### src/rtl/dram_preload_ctrl.sv
// Boot sequencer for the harness DRAM: loads the ELF image, releases the core,
// arbitrates the single SRAM port and latches the tohost exit status.
module dram_preload_ctrl #(
  parameter int unsigned          AddrWidth    = 64,
  parameter int unsigned          DataWidth    = 128,
  parameter logic [AddrWidth-1:0] DRAMAddrBase = 64'h8000_0000,
  parameter logic [AddrWidth-1:0] DRAMLength   = 64'h4000_0000,
  localparam int unsigned         BeWidth      = DataWidth / 8,
  localparam int unsigned         ByteOff      = $clog2(BeWidth),
  localparam int unsigned         MemAw        = $clog2(DRAMLength / BeWidth)
) (
  input  logic                 clk_i,
  input  logic                 rst_i,
  input  logic                 pl_valid_i,
  output logic                 pl_ready_o,
  input  logic [AddrWidth-1:0] pl_addr_i,
  input  logic [DataWidth-1:0] pl_data_i,
  input  logic                 pl_last_i,
  input  logic                 pl_skip_i,
  input  logic                 soc_req_i,
  output logic                 soc_gnt_o,
  input  logic                 soc_we_i,
  input  logic [AddrWidth-1:0] soc_addr_i,
  input  logic [DataWidth-1:0] soc_wdata_i,
  input  logic [BeWidth-1:0]   soc_be_i,
  output logic                 soc_rvalid_o,
  output logic [DataWidth-1:0] soc_rdata_o,
  output logic                 mem_req_o,
  output logic                 mem_we_o,
  output logic [MemAw-1:0]     mem_addr_o,
  output logic [DataWidth-1:0] mem_wdata_o,
  output logic [BeWidth-1:0]   mem_be_o,
  input  logic [DataWidth-1:0] mem_rdata_i,
  input  logic [63:0]          exit_i,
  output logic                 core_en_o,
  output logic                 done_o,
  output logic                 fail_o,
  output logic [62:0]          exit_code_o,
  output logic [31:0]          beat_cnt_o,
  output logic [15:0]          err_cnt_o
);

  typedef enum logic [1:0] {S_IDLE, S_LOAD, S_RUN, S_DONE} state_e;

  state_e        state_q, state_d;
  logic [31:0]   beat_q, beat_d;
  logic [15:0]   err_q, err_d;
  logic          done_q, done_d;
  logic          fail_q, fail_d;
  logic [62:0]   code_q, code_d;
  logic          rvalid_q, rvalid_d;
  logic          rd_ok_q, rd_ok_d;
  logic [AddrWidth-1:0] sel_addr;
  logic          sel_legal;

  function automatic logic addr_legal(input logic [AddrWidth-1:0] a);
    return (a >= DRAMAddrBase) && (a < DRAMAddrBase + DRAMLength) &&
           (a[ByteOff-1:0] == '0);
  endfunction

  function automatic logic [31:0] sat_inc(input logic [31:0] v, input logic [31:0] max);
    return (v == max) ? v : v + 32'd1;
  endfunction

  // Only one requester can own the SRAM in any state, so one address path serves both.
  assign sel_addr   = (state_q == S_LOAD) ? pl_addr_i : soc_addr_i;
  assign sel_legal  = addr_legal(sel_addr);
  assign mem_addr_o = MemAw'((sel_addr - DRAMAddrBase) >> ByteOff);

  always_comb begin
    state_d     = state_q;
    beat_d      = beat_q;
    err_d       = err_q;
    done_d      = done_q;
    fail_d      = fail_q;
    code_d      = code_q;
    rvalid_d    = 1'b0;
    rd_ok_d     = 1'b0;
    pl_ready_o  = 1'b0;
    soc_gnt_o   = 1'b0;
    mem_req_o   = 1'b0;
    mem_we_o    = 1'b0;
    mem_wdata_o = '0;
    mem_be_o    = '0;
    unique case (state_q)
      S_IDLE: state_d = S_LOAD;
      S_LOAD: begin
        pl_ready_o = 1'b1;
        if (pl_valid_i) begin
          if (sel_legal) begin
            mem_req_o   = 1'b1;
            mem_we_o    = 1'b1;
            mem_wdata_o = pl_data_i;
            mem_be_o    = '1;
            beat_d      = sat_inc(beat_q, 32'hFFFF_FFFF);
          end else begin
            err_d = 16'(sat_inc({16'h0, err_q}, 32'h0000_FFFF));
          end
        end
        if ((pl_valid_i && pl_last_i) || pl_skip_i) state_d = S_RUN;
      end
      S_RUN, S_DONE: begin
        soc_gnt_o = soc_req_i;
        if (soc_req_i) begin
          rvalid_d = !soc_we_i;
          if (sel_legal) begin
            mem_req_o   = 1'b1;
            mem_we_o    = soc_we_i;
            mem_wdata_o = soc_wdata_i;
            mem_be_o    = soc_be_i;
            rd_ok_d     = !soc_we_i;
          end else begin
            err_d = 16'(sat_inc({16'h0, err_q}, 32'h0000_FFFF));
          end
        end
        // The exit word is captured once; DONE never re-samples it.
        if (state_q == S_RUN && exit_i[0]) begin
          state_d = S_DONE;
          done_d  = 1'b1;
          fail_d  = |exit_i[63:1];
          code_d  = exit_i[63:1];
        end
      end
      default: state_d = S_IDLE;
    endcase
  end

  always_ff @(posedge clk_i or posedge rst_i) begin
    if (rst_i) begin
      state_q  <= S_IDLE;
      beat_q   <= '0;
      err_q    <= '0;
      done_q   <= 1'b0;
      fail_q   <= 1'b0;
      code_q   <= '0;
      rvalid_q <= 1'b0;
      rd_ok_q  <= 1'b0;
    end else begin
      state_q  <= state_d;
      beat_q   <= beat_d;
      err_q    <= err_d;
      done_q   <= done_d;
      fail_q   <= fail_d;
      code_q   <= code_d;
      rvalid_q <= rvalid_d;
      rd_ok_q  <= rd_ok_d;
    end
  end

  // SRAM data arrives one cycle after the request, alongside rvalid.
  assign soc_rvalid_o = rvalid_q;
  assign soc_rdata_o  = rd_ok_q ? mem_rdata_i : '0;
  assign core_en_o    = (state_q == S_RUN) || (state_q == S_DONE);
  assign done_o       = done_q;
  assign fail_o       = fail_q;
  assign exit_code_o  = code_q;
  assign beat_cnt_o   = beat_q;
  assign err_cnt_o    = err_q;

endmodule

### config.mk
export PLATFORM = ihp-sg13g2
export DESIGN_NAME = dram_preload_ctrl
export DESIGN_NICKNAME = d
export VERILOG_FILES = /design/src/rtl/dram_preload_ctrl.sv
export SDC_FILE = /design/constraint.sdc
export NUM_CORES = 1
export LEC_CHECK = 0
export ABC_AREA = 1
export ABC_CLOCK_PERIOD_IN_PS = 5600
export BUFFER_PORTS_ARGS = -buffer_cell sg13g2_buf_2
export CORE_AREA = 24 24 325 328
export CTS_CLUSTER_SIZE = 8
export DETAILED_ROUTE_END_ITERATION = 12
export DIE_AREA = 0 0 349 352
export GPL_TIMING_DRIVEN = 0
export PLACE_DENSITY = 0.39
export SYNTH_ARGS = -nofsm -noshare
export SYNTH_HDL_FRONTEND = slang
export SYNTH_SLANG_ARGS = --single-unit
### constraint.sdc
create_clock -name clk_i -period 5.6 [get_ports clk_i]
set_clock_uncertainty 0.15 [all_clocks]
set_input_delay 1.4 -clock clk_i [delete_from_list [all_inputs] [get_ports clk_i]]
set_output_delay 1.4 -clock clk_i [all_outputs]
set_load 0.01 [all_outputs]
=== Word-level counts from Yosys, hierarchy flattened ===
Cells that the tools add are included.

* Input bits: 599
* Bits in registers: 117
* Logic and storage cells: 73

* Magnitude comparators: 2
* Add/sub/neg operators: 3
* Reduce and logical (&&, ||, !) cells: 16
* Multiplexer cells: 34
* Equal/unequal tests: 9
* Bitwise logic cells: 1

{| class="wikitable"
|+ Operators with widths
! operator !! count
|-
| $mux 128 || 5
|-
| $pmux 128 s2 || 1
|-
| $mux 16 || 8
|-
| $ge 64x32->1 const B || 1
|-
| $lt 64x32->1 const B || 1
|-
| $mux 64 || 1
|-
| $pmux 16 s2 || 2
|-
| $reduce_or 63->1 || 1
|-
| $add 32x1->32 const B || 1
|-
| $eq 32x32->1 const B || 1
|-
| $sub 30x1->30 const B || 1
|-
| $add 16x1->16 const B || 1
|-
| $eq 16x16->1 const B || 1
|-
| $mux 1 || 12
|-
| $ne 2x2->1 const B || 3
|-
| $pmux 2 s3 || 1
|-
| $eq 2x2->1 const B || 2
|-
| $logic_and 1x1->1 || 4
|-
| $logic_not 4->1 || 1
|-
| $mux 2 || 2
|-
| $pmux 1 s2 || 2
|-
| $reduce_and 2->1 || 2
|-
| $reduce_and 4->1 || 1
|-
| $reduce_and 3->1 || 1
|-
| other kinds (8) || 9
|}

=== Depth between registers and ports, before layout ===
Gate-level depths: netlist of the first run.

* Depth after elaboration: 8
* Mapped depth: 19

=== Worst setup path after synthesis of the first run ===
Ideal clock, no wire load.

* Path kind: in2out
* Start point: input soc_addr_i[60]
* End point: output mem_wdata_o[100]
* Stages: 11
* Data arrival time: 2.501 ns
* Buffers on the path: 2
* Required time: 4.050 ns
* Path slack: 1.549 ns
* Cell sequence: nor2_1 > nand4_1 > nor4_1 > a21oi_1 > a21oi_1 > nand2_1 > nor2_2 > inv_2 > buf_1 > buf_1 > o21ai_1

* Word-level cells in the longest chain between the ends: 7
* Elaborated cells on any way between the ends: 10
* Those cells by class: order compare (2); mux (6); reduce/logical (2)

{| class="wikitable"
|+ RTL lines
! what !! RTL line !! text
|-
| from (decl) || 23 || <nowiki>input logic [AddrWidth-1:0] soc_addr_i,</nowiki>
|-
| $mux 64 * || 66 || <nowiki>assign sel_addr = (state_q == S_LOAD) ? pl_addr_i : soc_addr_i;</nowiki>
|-
| $ge 64x32->1 / $lt 64x32->1 (equally long branches) || 57 || <nowiki>return (a >= DRAMAddrBase) && (a < DRAMAddrBase + DRAMLength) &&</nowiki>
|-
| $logic_and 1x1->1 * (2 in series) || 57 ||
|-
| $mux 128, on equally long branches || 106, 90 ||
|-
| $mux 128, on equally long branches || 104, 89 ||
|-
| $pmux 128 s2 * || 85 || <nowiki>unique case (state_q)</nowiki>
|-
| to (decl) || 31 || <nowiki>output logic [DataWidth-1:0] mem_wdata_o,</nowiki>
|}

Every way passes the cells marked *; elsewhere a longest branch is shown, timed or not.

=== Worst setup path in the final report of the first run ===
* Start point: input soc_addr_i[62]
* End point: output mem_wdata_o[99]

The elaborated chain is that of the path after synthesis.

==> results of run 1 <==
## how the worst max path moves through the flow
stage | from | end | slack (ns) | depth (start not counted)
3_3_place_gp | soc_addr_i[60] | mem_wdata_o[30] | 0.26 | 13
3_5_place_dp | soc_addr_i[62] | mem_wdata_o[93] | -0.12 | 17
4_1_cts | soc_addr_i[55] | mem_wdata_o[95] | -0.0002 | 16
6_report | soc_addr_i[62] | mem_wdata_o[99] | 0.27 | 17
5_1_grt | soc_addr_i[60] | mem_wdata_o[115] | 0.06 | 17
2_1_floorplan | soc_addr_i[60] | mem_wdata_o[100] | 1.55 | 11
## per-stage QoR
step	cell area, um^2	TNS [ns]	setup WS, ns	hold slack (ns)
finish	27300	0	0.271	0.130
global route	27300	0	0.0617	0.146
CTS	27200	-0.000170	-0.000170	0.133
detailed placement	24900	-0.679	-0.122	0.132
global placement	24300	0	0.256	0.127
floorplan	15100	0	1.55	0.139
## flip-flops by register name, indices dropped and copies added (netlist names)
signal / count
err_cnt_o: 16
fail_o: 1
exit_code_o: 63
done_o: 1
soc_rvalid_o: 1
rd_ok_q: 1
state_q: 2
beat_cnt_o: 32
## cells in the mapped netlist, drive strengths merged (9+ instances only)
cell type and count:
nor2 29, inv 321, o21ai 150, nand3 26
nor4 30, nand4 12, nor3 13, xnor2 30
nand2 315, mux2 72, a21oi 24, buf 63
nor2b 13, a21o 9, dfrbpq 117
## layer usage
layer / share of wire, % / vias to the layer above
Metal3: 56 / 369
Metal1: - / 6186
Metal2: 40 / 6053
Metal5: 0.87 / -
Metal4: 3.8 / 24
## layout make-up
class / instances / area (um^2) / share of cell area, %
Multi-Input combinational cell: 739 / 7140 / 26.2
Sequential cell: 117 / 5730 / 21.0
Buffer: 63 / 535 / 1.96
Clock inverter: 11 / 59.9 / 0.219
Inverter: 321 / 1750 / 6.43
Antenna cell: 2 / 10.9 / 0.0399
Timing Repair Buffer: 1099 / 9820 / 36.0
Clock buffer: 49 / 2220 / 8.15
## timing repair
item / 4_1_cts / 5_1_grt
pin swaps: 0 / 2
resized for setup: 2 / 7
endpoints found under the setup margin: 17 / 52
setup buffers: 0 / 1
## kinds of logic after synthesis
family	synth area share (%)
simple gates	23.9
compound gates	11.5
flops	37.9
xor+xnor	2.97
buf+inv	15.1
mux	8.63
## power breakdown
group	internal [uW]	total (uW)	switching, uW
Clock	1270	1690	418
Sequential	1260	1310	43.3
Combinational	218	398	180
==> summary.md, run 1 <==
| Metric | Value |
|---|---|
| GR Layer Usage Metal3 | `between 20% and 30%` |
| H-tree depth | `5` |
| Nets@finish | `between 2000 and 3000` |
| Crit path top cell by count | `buf_2` |
| Tcrit/Tclk final | `between 90% and 100%` |
| FF-to-FF End | `beat_cnt_o[30]` |
| CP max stage delay | `0.28 ns` |
| RSZ-0062 raised after global routing | `false` |
| First-pass GRT wire length | `about 150000 um` |
| Min-Delay Path Class | `reg2reg` |
| Sum of buffers and inverters on the critical path | `8` |
| All-Layer GR Usage | `between 10% and 20%` |
| PortBufs | `~1000` |
| Routed WL | `~120000 um` |
| Commonest non-fill, non-tap cells in the layout | `buf_2, inv_1, nand2_1` |
| Share of cells above drive strength 1 | `a little under half` |
| DRC | `0` |
| Pwr Density | `roughly 120 nW/um^2` |
| Die Area | `around 120000 um^2` |
| Vias in the first global route | `about 13000` |
| Mapped Avg Cell Area | `~12 um^2` |
| Synth Instances | `~1200` |
| Metal2 global-route usage | `around 23%` |
| DRT iter0 DRCs | `about 800` |
| Max-fanout violation count | `1` |
| Slew @ Worst Pin | `between 0.3 and 0.4 ns` |
| Core area | `89900 um^2` |
| Ports | `slightly above 1000` |
| Library cells used by synthesis | `33` |
| Drt pass-1 iters | `4` |
| Dominant cell type by area after synthesis | `dfrbpq_1` |
| Vias | `~13000` |
| CTS tree | `done` |
| Flop-to-flop setup slack | `2.91 ns` |
| Seq/Total Area, Yosys | `37.9%` |
| GP Congestion | `approximately 0.74` |
| Worst hold path cell count | `1` |
| Wire per inst | `about 50 um` |
| Total of max-cap violations | `0` |
| Worst r2r src | `state_q[1]` |
| Worst path top cell family by delay | `buffers and inverters` |
| Routed vias/inst | `5.26` |
| Tapcell count | `0` |
| Peak supply drop | `approximately 2200 uV` |
| Area Overhead vs Synth | `80.3%` |
| Final count of negative-setup-slack endpoints | `0` |
| Synth top area share | `between 30% and 40%` |
| Filler instances | `~6500` |
| Yosys reg bits | `between 100 and 150` |
| Placed insts | `between 2000 and 2500` |
| Ys flop type | `dfrbpq_1` |
| Hold worst-path end | `done_o` |
| Initial core utilization | `about 17%` |
| WL Metal4 | `roughly 4400 um` |
| DP HPWL | `108000 um` |
| Dominant cells by area after synthesis | `dfrbpq_1, nand2_1, inv_1` |
| Rows | `around 80` |
| Commonest non-fill, non-tap cell in the layout | `buf_2` |
| Final Util | `between 30% and 40%` |
| Failing checks | `max-fanout violations` |
| GR peak layer | `Metal3` |
| Outcome | `complete, but fails checks` |
| Critical path endpoint category | `output port` |
| WS Path Type | `in2out` |
| Sink Count | `approximately 120` |
| Slew margin rel. | `a little under nine tenths` |
| Overall Power | `about 3400 uW` |
| Maximum fanout along the worst path | `8` |
| Min cycle time layout | `around 5.3 ns` |
| Pleak | `between 4 and 5 uW` |
| Die Width | `between 300 and 400 um` |
| Slew Viols, Final | `0` |
| Critical path, cell by cell | `buf_2, nor2_1, nand4_1, nor4_2, a21oi_1, a21oi_1, nand2_2, nor2_1, buf_2, buf_2, buf_2, buf_2, buf_1, buf_2, nand2_1, o21ai_1, buf_2` |
| Largest net degree at the start of global routing | `17` |
| GRT Residual Overflow | `0` |
| Reg clk slew, reported paths | `0.02 ns` |
| Reg2Reg Depth | `15` |
| Root buffer cell | `buf_16` |
| DRT Metal2 WL | `roughly 46000 um` |
| Total CTS buffers | `49` |
| DR WL Metal3 | `65100 um` |
| Hold_buf cts | `0` |
| Mapped Area | `15100 um^2` |
| YS warnings | `1` |
| Fin. Hold Viols | `0` |
| Worst Path Required | `4.05 ns` |
| Metal4 Track Usage GR | `less than 1%` |
| Worst Path Arrival | `~3.8 ns` |
| HP Start | `done_o` |
| Non-filler cells, final | `between 2000 and 2500` |
| Worst-skew pair later-pin latency | `roughly 0.29 ns` |
| Die Y | `352 um` |
| Initial antenna violation count | `2` |
| Crit path max-delay cell type | `nor4_2` |
| Final ANT Viol Nets | `0` |
| Fmax | `between 0.15 and 0.2 GHz` |
| Clk buf depth | `3` |
| CP Launch Type | `primary input` |
| Syn Nets | `1839` |
No activity file was read; power rests on OpenSTA's default activity.
==> inputs of run 2 (changes only) <==
--- a/config.mk
+++ b/config.mk
@@ -6,7 +6,7 @@
 export NUM_CORES = 1
 export LEC_CHECK = 0
 export ABC_AREA = 1
-export ABC_CLOCK_PERIOD_IN_PS = 5600
+export ABC_CLOCK_PERIOD_IN_PS = 6850
 export BUFFER_PORTS_ARGS = -buffer_cell sg13g2_buf_2
 export CORE_AREA = 24 24 325 328
 export CTS_CLUSTER_SIZE = 8
==> constraint.sdc (replaced) <==
create_clock -name clk_i -period 6.85 [get_ports clk_i]
set_clock_uncertainty 0.15 [all_clocks]
set_input_delay 1.7125 -clock clk_i [delete_from_list [all_inputs] [get_ports clk_i]]
set_output_delay 1.7125 -clock clk_i [all_outputs]
set_load 0.01 [all_outputs]
==> summary.md, run 2 (synthesis gave the netlist of run 1 again) <==
| Metric | Value |
|---|---|
| Total CTS buffers | `49 (unchanged)` |
| Fmax | `between 0.15 and 0.2 GHz` |
| Worst Path Arrival | `4.52 ns (+0.74 ns)` |
| Peak supply drop | `1830 uV (-18%)` |
| Setup Buffers After CTS | `0 (unchanged)` |
| FF-to-FF End | `beat_cnt_o[30]` |
| Vias in the first global route | `13400 (+0.037%)` |
| WS Path Type | `in2out` |
| Slew margin rel. | `82.7% (-3.2 points)` |
| Tapcell count | `0 (unchanged)` |
| Max FFs per register | `63 (unchanged)` |
| Flop-to-flop setup slack | `4.00 ns (+1.09 ns)` |
| Worst r2r src | `state_q[1]` |
| Worst-skew pair later-pin latency | `0.29 ns (about the same)` |
| Nets@finish | `2988 (-0.033%)` |
| Max-fanout violation count | `1 (unchanged)` |
| DRT iter0 DRCs | `775 (-2.6%)` |
| Slew @ Worst Pin | `0.433 ns (+0.0803 ns)` |
| Reg clk slew, reported paths | `0.02 ns (about the same)` |
| Root buffer cell | `buf_16` |
| DP HPWL | `108000 um (unchanged)` |
| CP Launch Type | `primary input` |
| Die Y | `352 um (unchanged)` |
| Final Util | `30.3% (-0.052 points)` |
| Min-Delay Path Class | `reg2reg` |
| Die Width | `349 um (unchanged)` |
| RSZ-0062 raised after global routing | `false` |
| PortBufs | `1015 (unchanged)` |
| Post-route setup TNS | `0 ns (unchanged)` |
| Filler instances | `6466 (+0.093%)` |
| Routed vias/inst | `5.28 (+0.27%)` |
| Outcome | `complete, but fails checks` |
| Sink Count | `117 (unchanged)` |
| All-Layer GR Usage | `11.9% (about the same)` |
| DRC | `0 (unchanged)` |
| HP Start | `done_o` |
| Worst hold path cell count | `1 (unchanged)` |
| Rows | `79 (unchanged)` |
| Die Area | `123000 um^2 (unchanged)` |
| Ports | `1016 (unchanged)` |
| Clk buf depth | `3 (unchanged)` |
| Failing checks | `max-fanout violations` |
| Slew Viols, Final | `0 (unchanged)` |
| Drt pass-1 iters | `5 (+1)` |
| Routed WL | `117000 um (about the same)` |
| Commonest non-fill, non-tap cells in the layout | `buf_2, inv_1, nand2_1` |
| Pwr Density | `102 nW/um^2 (-18%)` |
| Share of cells above drive strength 1 | `45.5% (-0.36 points)` |
| Final count of negative-setup-slack endpoints | `0 (unchanged)` |
| Hold_buf cts | `0 (unchanged)` |
| Reg area | `5730 um^2 (unchanged)` |
| First-pass GRT wire length | `146000 um (about the same)` |
| Initial antenna violation count | `2 (unchanged)` |
| Wire per inst | `48.7 um (about the same)` |
| Initial core utilization | `16.8% (unchanged)` |
| Vias | `12700 (+0.23%)` |
| Worst Path Required | `4.99 ns (+0.94 ns)` |
| Critical path endpoint category | `output port` |
| Min cycle time layout | `around 6.4 ns` |
| GRT Residual Overflow | `0 (unchanged)` |
| Fin. Hold Viols | `0 (unchanged)` |
| Area occupied by multi-input gates | `7110 um^2 (-0.46%)` |
| Hold worst-path end | `done_o` |
| Largest net degree at the start of global routing | `17 (unchanged)` |
| Core area | `89900 um^2 (unchanged)` |
| GP Congestion | `0.742 (unchanged)` |
| Reg2Reg Depth | `14 (-1)` |
| CTS tree | `done` |
| Maximum fanout along the worst path | `8 (unchanged)` |
| Tcrit/Tclk final | `93.2%` |
| Area Overhead vs Synth | `80.0%` |
| Total of max-cap violations | `0 (unchanged)` |
| Final ANT Viol Nets | `0 (unchanged)` |
| H-tree depth | `5 (unchanged)` |
| Post_cts resized | `0 (-2)` |
| Pleak | `4.05 uW (about the same)` |
| Commonest non-fill, non-tap cell in the layout | `buf_2` |
run 2: cell types whose count changed in the layout (fill, tap and decap cells not counted), sizes merged:
cell	delta
buf	-1
run 2: cell type report:
cell class	count	area share [%]
multi-input combinational	739	26.1
inverter	321	6.44
antenna	2	0.0400
buffer	63	1.97
clock inverter	11	0.220
sequential	117	21.0
timing repair buffer	1098	36.0
clock buffer	49	8.16
run 2: worst max path at each step:
| stage | from | end | cells after the start |
|---|---|---|---|
| after detailed placement | soc_addr_i[62] | mem_wdata_o[93] | 17 |
| final | soc_addr_i[62] | mem_wdata_o[93] | 17 |
| after CTS | soc_addr_i[62] | mem_wdata_o[93] | 17 |
| after floorplan | soc_addr_i[60] | mem_wdata_o[100] | 11 |
| after global routing | soc_addr_i[60] | mem_wdata_o[93] | 17 |
| after global placement | soc_addr_i[60] | mem_wdata_o[30] | 13 |
run 2: per-layer routing:
metal   GRT usage (%)  routed length, um
Metal4          0.444               4400
Metal2           22.9              46400
Metal5          0.399               1050
Metal3           23.5              65100
run 2: power by group:
part           internal [uW]  switching, uW  total (uW)
Clock                   1040            342        1380
Sequential              1030           35.3        1070
Combinational            178            146         324
run 2: metrics by stage:
stage / hold WS, ns / instance area, um^2 / total power, uW / worst slack, ns / instances
after CTS: 0.133 / 27200 / 2790 / 0.483 / 2398
final: 0.130 / 27200 / 2780 / 0.464 / 2400
after global placement: 0.127 / 24300 / 1400 / 0.881 / 2255
after global routing: 0.146 / 27200 / 2860 / 0.194 / 2400
after detailed placement: 0.132 / 24900 / 1400 / 0.503 / 2338
after floorplan: 0.139 / 15100 / 1160 / 2.17 / 1240
run 2: critical path: stages:
cell and delay (ns):
buf_2 0.06, nor2_1 0.07, nand4_1 0.15, nor4_1 0.38
a21oi_1 0.11, a21oi_1 0.17, nand2_1 0.18, nor2_1 0.09
buf_2 0.10, buf_1 0.19, buf_2 0.18, buf_1 0.20
buf_1 0.18, buf_1 0.24, nand2_1 0.29, o21ai_1 0.10
buf_2 0.12
==> inputs of run 3 (changes only) <==
--- a/config.mk
+++ b/config.mk
@@ -14,6 +14,7 @@
 export DIE_AREA = 0 0 349 352
 export GPL_TIMING_DRIVEN = 0
 export PLACE_DENSITY = 0.39
+export RECOVER_POWER = 25
 export SYNTH_ARGS = -nofsm -noshare
 export SYNTH_HDL_FRONTEND = slang
 export SYNTH_SLANG_ARGS = --single-unit
==> summary.md, run 3 (synthesis gave the netlist of run 1 again) <==
| Metric | Value |
|---|---|
| Max-fanout violation count | `1 (unchanged)` |
| Worst Path Arrival | `4.53 ns (about the same)` |
| H-tree depth | `5 (unchanged)` |
| Core area | `89900 um^2 (unchanged)` |
| Pwr Density | `102 nW/um^2 (about the same)` |
| Clk buf depth | `3 (unchanged)` |
| Commonest non-fill, non-tap cells in the layout | `buf_2, inv_1, nand2_1` |
| Nets@finish | `2988 (unchanged)` |
| Overall Power | `2760 uW (-0.67%)` |
| Wire per inst | `48.8 um (about the same)` |
| Initial core utilization | `16.8% (unchanged)` |
| Worst-skew pair later-pin latency | `0.29 ns (about the same)` |
| Root buffer cell | `buf_16` |
| Filler instances | `6482 (+0.25%)` |
| GRT Residual Overflow | `0 (unchanged)` |
| CTS tree | `done` |
| Hold_buf cts | `0 (unchanged)` |
| DRT iter0 DRCs | `799 (+3.1%)` |
| CP Launch Type | `primary input` |
| Worst hold path cell count | `1 (unchanged)` |
| Post_cts resized | `0 (unchanged)` |
| PortBufs | `1015 (unchanged)` |
| WL Metal4 | `4110 um (-6.8%)` |
| Total of max-cap violations | `0 (unchanged)` |
| Ports | `1016 (unchanged)` |
| GP Congestion | `0.742 (unchanged)` |
| RSZ-0062 raised after global routing | `false` |
| HP Start | `done_o` |
| Hold worst-path end | `done_o` |
| Routed vias/inst | `5.30 (+0.39%)` |
| Vias in the first global route | `13400 (unchanged)` |
| Fin. Hold Viols | `0 (unchanged)` |
| Critical path endpoint category | `output port` |
| Tcrit/Tclk final | `93.3% (about the same)` |
| Slew Viols, Final | `0 (unchanged)` |
| Routed WL | `117000 um (about the same)` |
| FF-to-FF End | `beat_cnt_o[30]` |
| Commonest non-fill, non-tap cell in the layout | `buf_2` |
| Sink Count | `117 (unchanged)` |
| Reg2Reg Depth | `14 (unchanged)` |
| Worst r2r src | `state_q[1]` |
| Rows | `79 (unchanged)` |
| First-pass GRT wire length | `146000 um (unchanged)` |
| Min-Delay Path Class | `reg2reg` |
| DRC | `0 (unchanged)` |
| Setup Buffers After CTS | `0 (unchanged)` |
| Total CTS buffers | `49 (unchanged)` |
| Final ANT Viol Nets | `0 (unchanged)` |
| Final instance area | `27100 um^2 (-0.58%)` |
| Post-route setup TNS | `0 ns (unchanged)` |
| Post-DP Area | `24900 um^2 (unchanged)` |
| Slew @ Worst Pin | `0.429 ns (-0.00400 ns)` |
| Flop-to-flop setup slack | `3.98 ns (-0.02 ns)` |
| Vias | `12700 (+0.39%)` |
| All-Layer GR Usage | `11.9% (unchanged)` |
| Fmax | `0.156 GHz (about the same)` |
| Die Y | `352 um (unchanged)` |
| Drt pass-1 iters | `5 (unchanged)` |
| Failing checks | `max-fanout violations` |
| DRT Metal2 WL | `46700 um (+0.61%)` |
| DP HPWL | `108000 um (unchanged)` |
| Largest net degree at the start of global routing | `17 (unchanged)` |
| Outcome | `complete, but fails checks` |
| Pleak | `4.05 uW (about the same)` |
| Maximum fanout along the worst path | `8 (unchanged)` |
| Slew margin rel. | `82.9% (+0.16 points)` |
| Final count of negative-setup-slack endpoints | `0 (unchanged)` |
| Min cycle time layout | `6.39 ns (+0.00551 ns)` |
| Worst Path Required | `4.99 ns (about the same)` |
| Initial antenna violation count | `2 (unchanged)` |
| Tapcell count | `0 (unchanged)` |
| Die Width | `349 um (unchanged)` |
| Die Area | `123000 um^2 (unchanged)` |
| Share of cells above drive strength 1 | `41.9% (-3.6 points)` |
| Max FFs per register | `63 (unchanged)` |
| DR WL Metal3 | `65300 um (+0.36%)` |
| Area Overhead vs Synth | `79.0%` |
| WS Path Type | `in2out` |
| Peak supply drop | `1830 uV (about the same)` |
| Reg clk slew, reported paths | `0.02 ns (about the same)` |
[run 3: changes by cell type in the layout (fill, tap and decap cells not counted)]
cell / change
buf_2: -87
buf_1: +87
[run 3: layout make-up]
cell class,instances,area (um^2),share of cell area [%]
diodes,2,10.9,0.0402
repair buffers,1098,9650,35.6
clock inverters,11,59.9,0.221
clock buffers,49,2220,8.21
plain buffers,63,535,1.98
multi-input cells,739,7110,26.3
flip-flops and latches,117,5730,21.2
inverters,321,1750,6.48
[run 3: per-layer routing]
layer   vias to the layer above  share of wire [%]  track usage (%)
Metal3                      379                 56             23.5
Metal2                     6128                 40             22.9
Metal5                        -               0.81            0.399
Metal4                       18                3.5            0.444
Metal1                     6185                  -                -
[run 3: worst max-delay path by stage]
| stage | to | slack [ns] | start | depth (start not counted) |
|---|---|---|---|---|
| 2_1_floorplan | mem_wdata_o[100] | 2.17 | soc_addr_i[60] | 11 |
| 3_3_place_gp | mem_wdata_o[30] | 0.88 | soc_addr_i[60] | 13 |
| 3_5_place_dp | mem_wdata_o[93] | 0.50 | soc_addr_i[62] | 17 |
| 4_1_cts | mem_wdata_o[93] | 0.48 | soc_addr_i[62] | 17 |
| 5_1_grt | mem_wdata_o[93] | 0.19 | soc_addr_i[60] | 17 |
| 6_report | mem_wdata_o[93] | 0.46 | soc_addr_i[62] | 17 |
[run 3: where the power goes]
part           total (uW)  switching [uW]  internal [uW]
registers            1070            34.7           1030
logic                 308             146            161
clock network        1380             341           1040
total                2760             522           2230
[run 3: worst max-delay path, cell delays in order]
cell     delay (ns)
buf_2          0.06
nor2_1         0.07
nand4_1        0.14
nor4_1         0.37
a21oi_1        0.11
a21oi_1        0.17
nand2_1        0.18
nor2_1         0.09
buf_2          0.10
buf_1          0.20
buf_2          0.19
buf_1          0.20
buf_1          0.18
buf_1          0.24
nand2_1        0.28
o21ai_1        0.10
buf_2          0.12
[run 3: metrics by stage]
step	cells	util, %	hold WS, ns	worst slack (ns)
2_1_floorplan	1240	-	0.139	2.17
3_3_place_gp	2255	27.1	0.127	0.881
3_5_place_dp	2338	27.8	0.132	0.503
4_1_cts	2398	30.3	0.133	0.483
5_1_grt	2400	30.1	0.146	0.194
6_report	2400	30.1	0.131	0.458
